===== src/rtl/alu_issue_pkg.sv =====
// Shared types and constants for the ALU issue controller: state encoding,
// instruction field layout and a decode helper.
package alu_issue_pkg;

   localparam int DATA_W  = 12;
   localparam int OP_W    = 3;
   localparam int RADDR_W = 3;
   localparam int NREGS   = 8;
   localparam int INSTR_W = 12;

   localparam int OP_LSB  = 9;
   localparam int RD_LSB  = 6;
   localparam int RS1_LSB = 3;
   localparam int RS2_LSB = 0;

   typedef enum logic [1:0] {
      ST_IDLE = 2'd0,
      ST_EXEC = 2'd1,
      ST_WB   = 2'd2
   } state_t;

   typedef struct packed {
      logic [OP_W-1:0]    op;
      logic [RADDR_W-1:0] rd;
      logic [RADDR_W-1:0] rs1;
      logic [RADDR_W-1:0] rs2;
   } instr_t;

   function automatic instr_t decode(input logic [INSTR_W-1:0] w);
      instr_t d;
      d.op  = w[OP_LSB  +: OP_W];
      d.rd  = w[RD_LSB  +: RADDR_W];
      d.rs1 = w[RS1_LSB +: RADDR_W];
      d.rs2 = w[RS2_LSB +: RADDR_W];
      return d;
   endfunction

endpackage


===== src/rtl/alu_issue_regfile.sv =====
// 8x12 register file: two operand read ports, a debug read port and a single
// write port where the writeback path takes priority over an external load.
module alu_issue_regfile
   import alu_issue_pkg::*;
(
   input  logic               i_clk,
   input  logic               i_rst,
   input  logic               i_wb_en,
   input  logic [RADDR_W-1:0] i_wb_addr,
   input  logic [DATA_W-1:0]  i_wb_data,
   input  logic               i_ld_en,
   input  logic [RADDR_W-1:0] i_ld_addr,
   input  logic [DATA_W-1:0]  i_ld_data,
   input  logic [RADDR_W-1:0] i_ra_addr,
   output logic [DATA_W-1:0]  o_ra_data,
   input  logic [RADDR_W-1:0] i_rb_addr,
   output logic [DATA_W-1:0]  o_rb_data,
   input  logic [RADDR_W-1:0] i_dbg_addr,
   output logic [DATA_W-1:0]  o_dbg_data
);

   logic [DATA_W-1:0] r_mem [NREGS];

   assign o_ra_data  = r_mem[i_ra_addr];
   assign o_rb_data  = r_mem[i_rb_addr];
   assign o_dbg_data = r_mem[i_dbg_addr];

   // Per-entry write: a same-address load is dropped in favour of writeback
   always_ff @(posedge i_clk or posedge i_rst) begin
      if (i_rst) begin
         for (int i = 0; i < NREGS; i++) begin
            r_mem[i] <= {DATA_W{1'b0}};
         end
      end else begin
         for (int i = 0; i < NREGS; i++) begin
            if (i_wb_en && (i_wb_addr == RADDR_W'(i))) begin
               r_mem[i] <= i_wb_data;
            end else if (i_ld_en && (i_ld_addr == RADDR_W'(i))) begin
               r_mem[i] <= i_ld_data;
            end else begin
               r_mem[i] <= r_mem[i];
            end
         end
      end
   end

endmodule


===== src/rtl/alu_issue.sv =====
// Three-state issue controller: reads operands from the register file, drives
// an external combinational ALU, captures its result and writes it back.
module alu_issue
   import alu_issue_pkg::*;
(
   input  logic               i_clk,
   input  logic               i_rst,
   input  logic [INSTR_W-1:0] i_instr,
   input  logic               i_instr_valid,
   output logic               o_instr_ready,
   output logic [OP_W-1:0]    o_alu_op,
   output logic [DATA_W-1:0]  o_alu_op1,
   output logic [DATA_W-1:0]  o_alu_op2,
   input  logic [DATA_W-1:0]  i_alu_out,
   input  logic               i_ld_en,
   input  logic [RADDR_W-1:0] i_ld_addr,
   input  logic [DATA_W-1:0]  i_ld_data,
   output logic               o_done,
   output logic [RADDR_W-1:0] o_done_rd,
   output logic [DATA_W-1:0]  o_done_data,
   input  logic [RADDR_W-1:0] i_dbg_addr,
   output logic [DATA_W-1:0]  o_dbg_data
);

   state_t             r_state;
   logic [OP_W-1:0]    r_alu_op;
   logic [DATA_W-1:0]  r_alu_op1;
   logic [DATA_W-1:0]  r_alu_op2;
   logic [RADDR_W-1:0] r_rd;
   logic               r_done;
   logic [RADDR_W-1:0] r_done_rd;
   logic [DATA_W-1:0]  r_done_data;

   instr_t             w_dec;
   logic [DATA_W-1:0]  w_rs1_data;
   logic [DATA_W-1:0]  w_rs2_data;
   logic               w_wb_en;

   assign w_dec         = decode(i_instr);
   assign w_wb_en       = (r_state == ST_WB);
   assign o_instr_ready = (r_state == ST_IDLE);

   assign o_alu_op    = r_alu_op;
   assign o_alu_op1   = r_alu_op1;
   assign o_alu_op2   = r_alu_op2;
   assign o_done      = r_done;
   assign o_done_rd   = r_done_rd;
   assign o_done_data = r_done_data;

   alu_issue_regfile u_regfile (
      .i_clk      (i_clk),
      .i_rst      (i_rst),
      .i_wb_en    (w_wb_en),
      .i_wb_addr  (r_done_rd),
      .i_wb_data  (r_done_data),
      .i_ld_en    (i_ld_en),
      .i_ld_addr  (i_ld_addr),
      .i_ld_data  (i_ld_data),
      .i_ra_addr  (w_dec.rs1),
      .o_ra_data  (w_rs1_data),
      .i_rb_addr  (w_dec.rs2),
      .o_rb_data  (w_rs2_data),
      .i_dbg_addr (i_dbg_addr),
      .o_dbg_data (o_dbg_data)
   );

   // Issue FSM; the result register doubles as the writeback data and done_data
   always_ff @(posedge i_clk or posedge i_rst) begin
      if (i_rst) begin
         r_state     <= ST_IDLE;
         r_alu_op    <= {OP_W{1'b0}};
         r_alu_op1   <= {DATA_W{1'b0}};
         r_alu_op2   <= {DATA_W{1'b0}};
         r_rd        <= {RADDR_W{1'b0}};
         r_done      <= 1'b0;
         r_done_rd   <= {RADDR_W{1'b0}};
         r_done_data <= {DATA_W{1'b0}};
      end else begin
         case (r_state)
            ST_IDLE: begin
               r_done <= 1'b0;
               if (i_instr_valid) begin
                  r_alu_op  <= w_dec.op;
                  r_alu_op1 <= w_rs1_data;
                  r_alu_op2 <= w_rs2_data;
                  r_rd      <= w_dec.rd;
                  r_state   <= ST_EXEC;
               end else begin
                  r_state   <= ST_IDLE;
               end
            end
            ST_EXEC: begin
               r_done_data <= i_alu_out;
               r_done_rd   <= r_rd;
               r_done      <= 1'b1;
               r_state     <= ST_WB;
            end
            ST_WB: begin
               r_done  <= 1'b0;
               r_state <= ST_IDLE;
            end
            default: begin
               r_done  <= 1'b0;
               r_state <= ST_IDLE;
            end
         endcase
      end
   end

endmodule


===== config.mk =====
export PLATFORM = asap7
export DESIGN_NAME = alu_issue
export DESIGN_NICKNAME = d
export VERILOG_FILES = /design/src/rtl/alu_issue_pkg.sv /design/src/rtl/alu_issue_regfile.sv /design/src/rtl/alu_issue.sv
export SDC_FILE = /design/constraint.sdc
export NUM_CORES = 1
export LEC_CHECK = 0
export BUFFER_PORTS_ARGS = -buffer_cell BUFx2_ASAP7_75t_R
export CORE_MARGIN = 1
export CORE_UTILIZATION = 27
export CORNER = TC
export CTS_CLUSTER_SIZE = 30
export DETAILED_ROUTE_END_ITERATION = 6
export PLACE_DENSITY = 0.48
export REMOVE_ABC_BUFFERS = 1
export SETUP_SLACK_MARGIN = 10.0
export SKIP_CTS_REPAIR_TIMING = 1
export SLEW_MARGIN = 20
export SYNTH_ARGS = -nofsm -noshare
export SYNTH_HDL_FRONTEND = slang
export SYNTH_HIERARCHICAL = 1
export SYNTH_MINIMUM_KEEP_SIZE = 0
export SYNTH_SLANG_ARGS = --single-unit
export TNS_END_PERCENT = 20

===== constraint.sdc =====
# times in ps, capacitances in fF
create_clock -name i_clk -period 320 [get_ports i_clk]
set_clock_uncertainty 10 [all_clocks]
set_input_delay 16 -clock i_clk [delete_from_list [all_inputs] [get_ports i_clk]]
set_output_delay 16 -clock i_clk [all_outputs]
set_load 0.5 [all_outputs]

===== asap7_excerpts/config.mk =====
# Excerpt of asap7/config.mk
# The design's config.mk overrides what is set with ?=.
export DONT_USE_CELLS          = *x1p*_ASAP7* *xp*_ASAP7*
export DONT_USE_CELLS          += SDF* ICG*
export MIN_ROUTING_LAYER       ?= M2
export MIN_CLK_ROUTING_LAYER   ?= M4
export MAX_ROUTING_LAYER       ?= M7

===== asap7_excerpts/tech.lef =====
# Excerpt of asap7/lef/asap7_tech_1x_201209.lef
LAYER M1
  TYPE ROUTING ;
  DIRECTION VERTICAL ;
  PITCH 0.036 ;
  WIDTH 0.018 ;
END M1
LAYER M2
  TYPE ROUTING ;
  DIRECTION HORIZONTAL ;
  WIDTH 0.018 ;
  PITCH 0.045 0.036 ;
END M2
LAYER M3
  TYPE ROUTING ;
  DIRECTION VERTICAL ;
  PITCH 0.036 ;
  WIDTH 0.018 ;
END M3
LAYER M4
  TYPE ROUTING ;
  DIRECTION HORIZONTAL ;
  PITCH 0.048 ;
  WIDTH 0.024 ;
END M4
LAYER M5
  TYPE ROUTING ;
  DIRECTION VERTICAL ;
  PITCH 0.048 ;
  WIDTH 0.024 ;
END M5
LAYER M6
  TYPE ROUTING ;
  DIRECTION HORIZONTAL ;
  PITCH 0.064 ;
  WIDTH 0.032 ;
END M6
LAYER M7
  TYPE ROUTING ;
  DIRECTION VERTICAL ;
  PITCH 0.064 ;
  WIDTH 0.032 ;
  TYPE ROUTING ;
  DIRECTION VERTICAL ;
END M7
# Excerpt of asap7/lef/asap7sc7p5t_28_R_1x_220121a.lef
SITE asap7sc7p5t
  CLASS CORE ;
  SIZE 0.054 BY 0.270 ;
END asap7sc7p5t

===== asap7_excerpts/setRC.tcl =====
# Excerpt of asap7/setRC.tcl
# Resistance in kohm and capacitance in fF, per um of wire. Final timing uses extracted values instead.
set_layer_rc -layer M2 -resistance 4.62311E-02 -capacitance 1.84542E-01
set_layer_rc -layer M3 -resistance 3.63251E-02 -capacitance 1.53955E-01
set_layer_rc -layer M4 -resistance 2.03083E-02 -capacitance 1.89434E-01
set_layer_rc -layer M5 -resistance 1.93005E-02 -capacitance 1.71593E-01
set_layer_rc -layer M6 -resistance 1.18619E-02 -capacitance 1.76146E-01
set_layer_rc -layer M7 -resistance 1.25311E-02 -capacitance 1.47030E-01
set_wire_rc -signal -resistance 3.23151E-02 -capacitance 1.73323E-01
set_wire_rc -clock -resistance 5.13971E-02 -capacitance 1.44549E-01

===== asap7_excerpts/cells.lib =====
/* Parts of the Liberty data used for synthesis and timing (excerpt, values as in the source).
   Cells: for some kinds of gate, the type with the most instances after synthesis (run 1). Some
   cells of the worst setup path after layout (run 1) are included. Some of that path's arcs have
   their delay table, in full. Further tables are examples, with their first few index points only.
   Units and nominal conditions, the same in each file, are given once. Other cells, attributes and
   tables are omitted. */
/* asap7/lib/NLDM/asap7sc7p5t_INVBUF_RVT_TT_nldm_220122.lib.gz */
library (asap7sc7p5t_INVBUF_RVT_TT_nldm_211120) {
  delay_model : table_lookup;
  capacitive_load_unit (1,ff);
  leakage_power_unit : "1pW";
  time_unit : "1ps";
  voltage_unit : "1V";
  nom_temperature : 25;
  nom_voltage : 0.7;
  operating_conditions (PVT_0P7V_25C) {
    process : 1;
    temperature : 25;
    voltage : 0.7;
  }
  lu_table_template (delay_template_7x7_x1) {
    variable_1 : input_net_transition;
    variable_2 : total_output_net_capacitance;
  }
  cell (BUFx2_ASAP7_75t_R) {
    area : 0.0729;
    leakage_power () {
      value : 136.426;
    }
    pin (Y) {
      direction : output;
      function : "A";
    }
    pin (A) {
      direction : input;
      capacitance : 0.534279;
      rise_capacitance : 0.534279;
      fall_capacitance : 0.53423;
    }
  }
  cell (BUFx3_ASAP7_75t_R) {
    area : 0.08748;
    pin (Y) {
      direction : output;
      function : "A";
      timing () {
        related_pin : "A";
        timing_sense : positive_unate;
        timing_type : combinational;
        cell_fall (delay_template_7x7_x1) {
          index_1 ("5, 10, 20, 40, 80, 160, 320");
          index_2 ("1.44, 2.88, 5.76, 11.52, 23.04, 46.08, 92.16");
          values ( \
            "16.6395, 18.8667, 22.6254, 29.2754, 41.9648, 67.0208, 116.975", \
            "18.3329, 20.5664, 24.3236, 30.9962, 43.6936, 68.7655, 118.733", \
            "22.0225, 24.2364, 27.9728, 34.4761, 47.1618, 72.2073, 122.171", \
            "28.2286, 30.5576, 34.4179, 41.1153, 53.6814, 78.6843, 128.637", \
            "36.802, 39.3076, 43.3931, 50.3196, 63.009, 88.0221, 137.98", \
            "48.5232, 51.374, 55.7983, 62.9923, 75.8811, 100.929, 150.946", \
            "64.3952, 67.6884, 72.6856, 80.5673, 93.6845, 118.575, 168.232" \
          );
        }
      }
    }
    pin (A) {
      direction : input;
      capacitance : 0.62959;
      rise_capacitance : 0.62959;
      fall_capacitance : 0.629566;
    }
  }
  cell (INVx1_ASAP7_75t_R) {
    area : 0.04374;
    leakage_power () {
      value : 51.1588;
    }
    pin (Y) {
      direction : output;
      function : "!A";
    }
    pin (A) {
      direction : input;
      capacitance : 0.619928;
      rise_capacitance : 0.619928;
      fall_capacitance : 0.619647;
    }
  }
}
/* asap7/lib/NLDM/asap7sc7p5t_OA_RVT_TT_nldm_211120.lib.gz */
library (asap7sc7p5t_OA_RVT_TT_nldm_211120) {
  cell (OA21x2_ASAP7_75t_R) {
    area : 0.10206;
    leakage_power () {
      value : 177.822;
    }
    pin (Y) {
      direction : output;
      function : "(A1 * B) + (A2 * B)";
    }
    pin (A1) {
      direction : input;
      capacitance : 0.554684;
      rise_capacitance : 0.547145;
      fall_capacitance : 0.554684;
    }
    pin (A2) {
      direction : input;
      capacitance : 0.584891;
      rise_capacitance : 0.583924;
      fall_capacitance : 0.584891;
    }
    pin (B) {
      direction : input;
      capacitance : 0.572654;
      rise_capacitance : 0.572654;
      fall_capacitance : 0.565111;
    }
  }
}
/* asap7/lib/NLDM/asap7sc7p5t_SEQ_RVT_TT_nldm_220123.lib */
library (asap7sc7p5t_SEQ_RVT_TT_nldm_220123) {
  lu_table_template (delay_template_7x7) {
    variable_1 : input_net_transition;
    variable_2 : total_output_net_capacitance;
  }
  power_lut_template (passive_power_template_7x1) {
    variable_1 : input_transition_time;
  }
  cell (DFFASRHQNx1_ASAP7_75t_R) {
    area : 0.37908;
    leakage_power () {
      value : 288.555;
    }
    pin (QN) {
      direction : output;
      function : "IQN";
      timing () {
        related_pin : "CLK";
        timing_sense : non_unate;
        timing_type : rising_edge;
        cell_rise (delay_template_7x7) {
          index_1 ("5, 10, 20, 40, 80, 160, 320");
          index_2 ("0.72, 1.44, 2.88, 5.76, 11.52, 23.04, 46.08");
          values ( \
            "51.286, 56.4726, 65.0016, 79.1087, 103.387, 149.391, 240.437", \
            "53.0107, 58.1956, 66.7304, 80.8384, 105.117, 151.12, 242.151", \
            "56.3661, 61.5683, 70.0939, 84.197, 108.496, 154.343, 245.679", \
            "61.9452, 67.1315, 75.668, 89.7751, 114.05, 160.054, 251.087", \
            "69.8395, 75.034, 83.5705, 97.6775, 121.97, 167.944, 259.157", \
            "80.5917, 85.7686, 94.3048, 108.414, 132.658, 178.637, 269.669", \
            "94.6007, 99.7828, 108.309, 122.414, 146.703, 192.672, 283.54" \
          );
        }
      }
    }
    pin (CLK) {
      direction : input;
      capacitance : 0.462899;
      rise_capacitance : 0.462899;
      fall_capacitance : 0.461096;
      internal_power () {
        when : "(!D * !RESETN * !SETN * !QN)";
        rise_power (passive_power_template_7x1) {
          index_1 ("5, 10, 20");
          values ( \
            "0.267014, 0.264108, 0.259228" \
          );
        }
      }
    }
    pin (D) {
      direction : input;
      capacitance : 0.561679;
      rise_capacitance : 0.561679;
      fall_capacitance : 0.558755;
    }
    pin (RESETN) {
      direction : input;
      capacitance : 0.73979;
      rise_capacitance : 0.73979;
      fall_capacitance : 0.737324;
    }
    pin (SETN) {
      direction : input;
      capacitance : 1.07945;
      rise_capacitance : 1.07724;
      fall_capacitance : 1.07945;
    }
    ff (IQN,IQNN) {
      clear : "!SETN";
      clocked_on : "CLK";
      next_state : "!D";
      preset : "!RESETN";
    }
  }
}
/* asap7/lib/NLDM/asap7sc7p5t_SIMPLE_RVT_TT_nldm_211120.lib.gz */
library (asap7sc7p5t_SIMPLE_RVT_TT_nldm_211120) {
  lu_table_template (delay_template_7x7_x1) {
    variable_1 : input_net_transition;
    variable_2 : total_output_net_capacitance;
  }
  cell (NAND2x1_ASAP7_75t_R) {
    area : 0.08748;
    leakage_power () {
      value : 91.2355;
    }
    pin (Y) {
      direction : output;
      function : "(!A) + (!B)";
    }
    pin (A) {
      direction : input;
      capacitance : 0.990183;
      rise_capacitance : 0.990183;
      fall_capacitance : 0.953971;
    }
    pin (B) {
      direction : input;
      capacitance : 0.990331;
      rise_capacitance : 0.988843;
      fall_capacitance : 0.990331;
    }
  }
  cell (OR3x1_ASAP7_75t_R) {
    area : 0.08748;
    pin (Y) {
      direction : output;
      function : "(A) + (B) + (C)";
      timing () {
        related_pin : "B";
        timing_sense : positive_unate;
        timing_type : combinational;
        cell_fall (delay_template_7x7_x1) {
          index_1 ("5, 10, 20, 40, 80, 160, 320");
          index_2 ("0.72, 1.44, 2.88, 5.76, 11.52, 23.04, 46.08");
          values ( \
            "27.4302, 31.0292, 36.947, 47.2419, 66.3424, 103.807, 178.462", \
            "28.5706, 32.1562, 38.094, 48.3869, 67.5059, 104.964, 179.622", \
            "30.9661, 34.5532, 40.4876, 50.7821, 69.9154, 107.366, 182.025", \
            "35.4464, 39.0772, 45.0603, 55.3883, 74.5117, 111.955, 186.613", \
            "42.1911, 46.0072, 52.2006, 62.8343, 82.1971, 119.682, 194.327", \
            "52.2049, 56.285, 62.7755, 73.5906, 93.0974, 131.046, 205.641", \
            "67.7803, 72.1708, 79.2073, 90.3937, 110.074, 147.822, 223.104" \
          );
        }
      }
    }
    pin (A) {
      direction : input;
      capacitance : 0.591509;
      rise_capacitance : 0.591509;
      fall_capacitance : 0.589412;
    }
    pin (B) {
      direction : input;
      capacitance : 0.553062;
      rise_capacitance : 0.541743;
      fall_capacitance : 0.553062;
    }
    pin (C) {
      direction : input;
      capacitance : 0.553348;
      rise_capacitance : 0.540973;
      fall_capacitance : 0.553348;
    }
  }
}

# The excerpt's cells in the synthesized netlist (run 1)

Instances and area:

| cell             | count | area (um2) |
|---|---|---|
| OA21x2           | 152   | 15.513 |
| DFFASRHQNx1      | 143   | 54.208 |
| INVx1            | 139   | 6.080 |
| NAND2x1          | 118   | 10.323 |
| BUFx2            | 83    | 6.051 |
| OR3x1            | 50    | 4.374 |
| BUFx3            | 21    | 1.837 |
| other types (19) | 512   | 56.483 |
| total            | 1,218 | 154.869 |

# Slew, load and delay along the final worst setup path (run 1)

With extracted wires. A load is pins plus wire; the timer also models wire resistance, so a delay can differ from the table's value at that load.

Path type: flip-flop to output port
Clock arrival at the launching flip-flop: 83.1 ps

Arc by arc:

| cell        | pins    | edge in and out | wire delay to the input (ps) | input slew (ps) | fanout | output load (fF) | arc delay (ps) | output arrival (ps) |
|---|---|---|---|---|---|---|---|---|
| DFFASRHQNx1 | CLK->QN | rise->rise      | 0.0                          | 12.4            | 4      | 4.09             | 73.0           | 156.2 |
| NAND2x1     | B->Y    | rise->fall      | 1.0                          | 51.6            | 1      | 0.48             | 12.3           | 169.5 |
| OA211x2     | C->Y    | fall->fall      | 0.0                          | 15.8            | 1      | 0.59             | 38.2           | 207.8 |
| OR3x1       | B->Y    | fall->fall      | 0.0                          | 13.4            | 1      | 2.00             | 35.1           | 242.9 |
| OA21x2      | B->Y    | fall->fall      | 0.5                          | 23.3            | 1      | 2.10             | 24.5           | 267.9 |
| BUFx3       | A->Y    | fall->fall      | 0.5                          | 14.7            | 1      | 0.69             | 18.9           | 287.3 |

Arrival: 287.3 ps
Data required time: 294.0 ps
Path slack: 6.7 ps

==> results.toml, run 1 <==
[routing]
detail_route.wl_per_cell_um = 3.25
drt-total-wl_mm = 5.60
num_vias = 14000
drc = 0
drtAntennaViolNets = 0
via_per_inst = 8.13
drt_iter0_markers = 472
dr.pass1.iters = 4

[layout]
fillCellCount = 2807
seqCellArea_um2 = 54.2
num-nets-final = 1581
area_growth_pct = 20.1
final_common_cell = "BUFx2"
drive_above_1_share_pct = 41.9
final_cell_mix = "175 x BUFx2, 152 x OA21x2, 143 x DFFASRHQNx1, 143 x TIEHIx1, 136 x INVx1"
multi_input_area_um2 = 84.1
diodes = 0

[floorplanning]
die_area_um2 = 673
die_w_um = 25.9
chipHeight_um = 25.9
io_pins = 102
core-area_um2 = 568
row_count = 88
start_util_pct = 27.2

[logic_synthesis]
ys_types = 26
ys_seq_elements = 143
yosysSeqAreaShare_pct = 35.0
synth-async-reset-ratio_pct = 100
synth_top_area_share_pct = 35.0
syn_inst = 1218
synth_top_area_cell = "DFFASRHQNx1"
yosysWarnings = 33
syn_area_um2 = 155
synth_ff_type = "DFFASRHQNx1"
yosys-top-cells-area = "DFFASRHQNx1 35%, OA21x2 10%, OA211x2 9.9%"
avgSynthCellArea_um2 = 0.127

[pwr]
switching_share_pct = 36.1
p_leak_uw = 0.130
p_total_uw = 3210
power_frac_seq_pct = 31.7
pwr-share-comb_pct = 47.6
p_int_uw = 2050
p_switching_uw = 1160
peakVddDrop_mv = 4.62
pwr-share-clk_pct = 20.7
power_density_nw_per_um2 = 17200

[setup_path]
cpLargestDelayFamily = "flip-flops"
arrival_ps = 287
reg2reg_from = "o_done"
cp_slowest_cell = "DFFASRHQNx1"
path_max_fanout = 4
worstSetupStartpoint = "u_regfile/r_mem[8]"
r2r_slack_ps = 20
cpPeakStageDelay_ps = 73
critPathRequiredTime_ps = 294
end_kind = "output pin"
setup.worst_path.end = "o_dbg_data[8]"
reg2reg_depth = 6
r2r-end = "u_regfile/r_mem[95]"
crit_chain = "NAND2x1, OA211x2, OR3x1, OA21x2, BUFx3"
cp.depth = 5
path_buf_inv = 1
worstSetupPathType = "reg -> out"
startpoint_type = "flip-flop"

[clock_network]
root_buffer = "BUFx8"
cts_buffers = 17
clk_latency_ps = 84
clock-sinks = 143
cts_htree_levels = 4
cts_tree = "done"
cts_buffer_depth = 2
clkTransAtPathRegs_ps = 13

[placement]
gp_congestion = 0.593
port_buffers = 101
dp_hpwl_mm = 3.77

[flow_run]
max_cap_violations = 0

[sta]
finalHoldViolCount = 0
rsz0062_at_grt = "true"
tns_ps = 0
slew_violations = 0
setup_viol = 0
slew_headroom_pct = 42.7
fin_crit_sh_pct = 97.9
period_minus_slack_ps = 313
holdWs_ps = 2.08
max_freq_mhz = 3190
tightestPinTransition_ps = 183

[global_route]
grt_pass1_vias = 11200
overflow = 0
grt_max_degree = 97
grt_pass1_wl_mm = 7.57
grt.total_usage_pct = 9.63

[min_path]
hold_depth = 4
hold_path_class = "in -> reg"

[status]
status = "completed"
## power groups by stage
stage          logic [uW]  clock network, uW  registers (uW)
2_1_floorplan        1010                  0            1020
3_3_place_gp         1330                  0            1050
3_5_place_dp         1340                  0            1050
4_1_cts              1340                673            1030
5_1_grt              1590                691            1030
6_report             1530                665            1020
## cells in the mapped netlist (39+ instances only)
cell	n
AO21x1	72
OA21x2	152
AND4x1	51
OR3x1	50
OA211x2	132
AOI21x1	39
AO221x1	72
NOR2x1	52
INVx1	139
BUFx2	83
DFFASRHQNx1	143
NAND2x1	118
## through the flow
stage	utilization [%]	area, um^2	cells	setup slack (ps)
after floorplan	-	151	1237	-34.1
after global placement	29.7	169	1562	14.4
after detailed placement	29.7	169	1562	16.4
after CTS	30.9	175	1594	-3.23
after global routing	32.7	186	1724	-3.54
final	32.7	186	1724	6.67
## cells by family (layout without fill, tap and decap cells)
logic type             Yosys count  after routing  synth area share, %
and+or+nand+nor                338            338                 20.3
other                            2            143               0.0565
AOI/OAI and AO/OA              468            468                 33.8
buffers and inverters          267            456                 10.9
DFF                            143            143                 35.0
## registers in the layout, indices dropped and copies added (netlist names)
signal	flops
u_regfile/r_mem	96
o_done_rd	3
r_rd	3
o_alu_op2	12
r_state	1
o_alu_op1	12
o_done_data	12
o_alu_op	3
o_done	1
## worst min path at each step
stage | startpoint | to
floorplan | i_instr[6] | r_rd[0]
global placement | i_instr[8] | r_rd[2]
detailed placement | i_instr[6] | r_rd[0]
CTS | i_instr[7] | r_rd[1]
global route | i_instr_valid | r_rd[0]
finish | i_ld_data[3] | u_regfile/r_mem[3]
## layer usage
layer	wire length (um)	track usage [%]
M2	2160	22.3
M3	2750	19.6
M4	506	2.45
M5	170	2.41
M6	0	0
M7	0	0
## tightest hold or removal path: cells and delay by family
kind            cells  cell delay, ps
compound gates      2              45
buf+inv             2              42
## cell type report
class	count	area share [%]
clock buffer	20	3.11
clock inverter	12	0.549
inverter	145	3.51
multi-input combinational	806	45.2
sequential	143	29.1
tap	176	2.76
tie	143	3.36
timing repair buffer	279	12.4
Power figures use the tool's default switching activity.
==> inputs of run 2 (changes only) <==
CORE_UTILIZATION = 55   (was 27)
PLACE_DENSITY = 0.81   (was 0.48)
==> results.toml, run 2 (synthesized netlist as in run 1, its figures left out) <==
[floorplanning]
io_pins = 102
start_util_pct = 56.2
row_count = 61
die_area_um2 = 353
chipHeight_um = 18.8
die_w_um = 18.8
core-area_um2 = 276

[sta]
slew_violations = 0
rsz0062_at_grt = "true"
setup_viol = 0
max_freq_mhz = 3200
period_minus_slack_ps = 313
fin_crit_sh_pct = 97.8
slew_headroom_pct = 29.2
finalHoldViolCount = 0
tightestPinTransition_ps = 227

[pwr]
p_leak_uw = 0.126
p_int_uw = 1940
peakVddDrop_mv = 5.86
power_density_nw_per_um2 = 16700
pwr-share-clk_pct = 16.9
power_frac_seq_pct = 33.1
p_switching_uw = 1100
pwr-share-comb_pct = 50.0
switching_share_pct = 36.2

[layout]
stdcell_area_um2 = 182
diodes = 0
area_growth_pct = 17.4
final_util_pct = 66.0
largest_reg_flops = 96
final_common_cell = "BUFx2"
regMostFlops = "u_regfile/r_mem"
final_cell_mix = "196 x BUFx2, 152 x OA21x2, 143 x DFFASRHQNx1, 143 x TIEHIx1, 137 x INVx1"
drive_above_1_share_pct = 41.5
fin_cells = 1671
num-nets-final = 1582

[flow_run]
max_cap_violations = 0

[clock_network]
cts_tree = "done"
root_buffer = "BUFx4"
clkTransAtPathRegs_ps = 16
clock-sinks = 143
cts_buffer_depth = 2
clk_latency_ps = 86
cts_buffers = 17
cts_htree_levels = 4

[routing]
dr.pass1.iters = 5
num_vias = 14300
via_per_inst = 8.54
drc = 0
drtAntennaViolNets = 0
drt-total-wl_mm = 4.69
detail_route.wl_per_cell_um = 2.81
drt_iter0_markers = 618

[setup_path]
cp_slowest_cell = "DFFASRHQNx1"
worstSetupStartpoint = "u_regfile/r_mem[1]"
end_kind = "output pin"
path_max_fanout = 4
critPathRequiredTime_ps = 294
cpLargestDelayFamily = "flip-flops"
cpPeakStageDelay_ps = 73
path_buf_inv = 1
crit_chain = "NAND2x1, OA211x2, OR3x1, OA21x2, BUFx2"
worstSetupPathType = "reg -> out"
arrival_ps = 287
startpoint_type = "flip-flop"
reg2reg_from = "r_state[0]"

[status]
status = "completed"

[global_route]
grt.total_usage_pct = 15.2
grt_pass1_wl_mm = 6.53
grt_max_degree = 62
overflow = 0
grt_pass1_vias = 11400

[min_path]
min_from = "i_ld_data[3]"
hold_path_class = "in -> reg"

[placement]
dp_hpwl_mm = 3.09
port_buffers = 101
post-place-cells = 1496
placed_area_um2 = 166
gp_congestion = 0.632
[run 2: changes by cell type in the layout (fill, tap and decap cells not counted), sizes merged]
cell / delta
BUF: +6
INV: -5
[run 2: tightest hold or removal path, stage by stage]
cell,delay (ps)
BUFx2,15
BUFx2,25
AND4x1,19
AO221x1,21
OA21x2,16
[run 2: per-layer routing]
metal	GRT usage, %	routed length, um
M4	5.60	836
M3	32.6	2390
M7	0.244	7
M5	3.25	151
M2	32.6	1300
M6	0.0179	3
[run 2: area by class of cell]
type	instances	area (um^2)
clock buffer	25	4.52
clock inverter	7	0.598
fill	1424	93.8
inverter	145	6.53
multi-input combinational	806	83.8
sequential	143	54.2
tap	122	3.56
tie	143	6.25
timing repair buffer	280	22.4
[run 2: power groups by stage]
| stage | Clock [uW] | Combinational, uW | Sequential (uW) |
|---|---|---|---|
| final | 515 | 1520 | 1010 |
| after global routing | 527 | 1570 | 1020 |
| after CTS | 510 | 1310 | 1040 |
| after detailed placement | 0 | 1300 | 1050 |
| after global placement | 0 | 1280 | 1040 |
| after floorplan | 0 | 1010 | 1020 |
[run 2: path summary, 6_finish.rpt]
kind,end,slack (ps),cells past startpoint
worst max-delay path,o_dbg_data[1],7,5
worst min-delay path,u_regfile/r_mem[51],3,5
worst max register to register,o_alu_op2[4],10,4
worst min register to register,o_done_rd[2],49,1
max in group asynchronous,u_regfile/r_mem[46],180,7
min in group asynchronous,u_regfile/r_mem[30],15,6
[run 2: stage by stage]
stage / TNS [ps] / total power [uW] / setup slack [ps] / hold WS (ps)
after floorplan: -2423 / 2030 / -34.1 / 16.7
after CTS: -0.918 / 2850 / -0.918 / -60.4
after detailed placement: 0 / 2350 / 23.6 / 33.4
after global routing: 0 / 3110 / 0.113 / 0.0540
after global placement: 0 / 2330 / 27.6 / 33.2
final: 0 / 3040 / 7.19 / 3.21
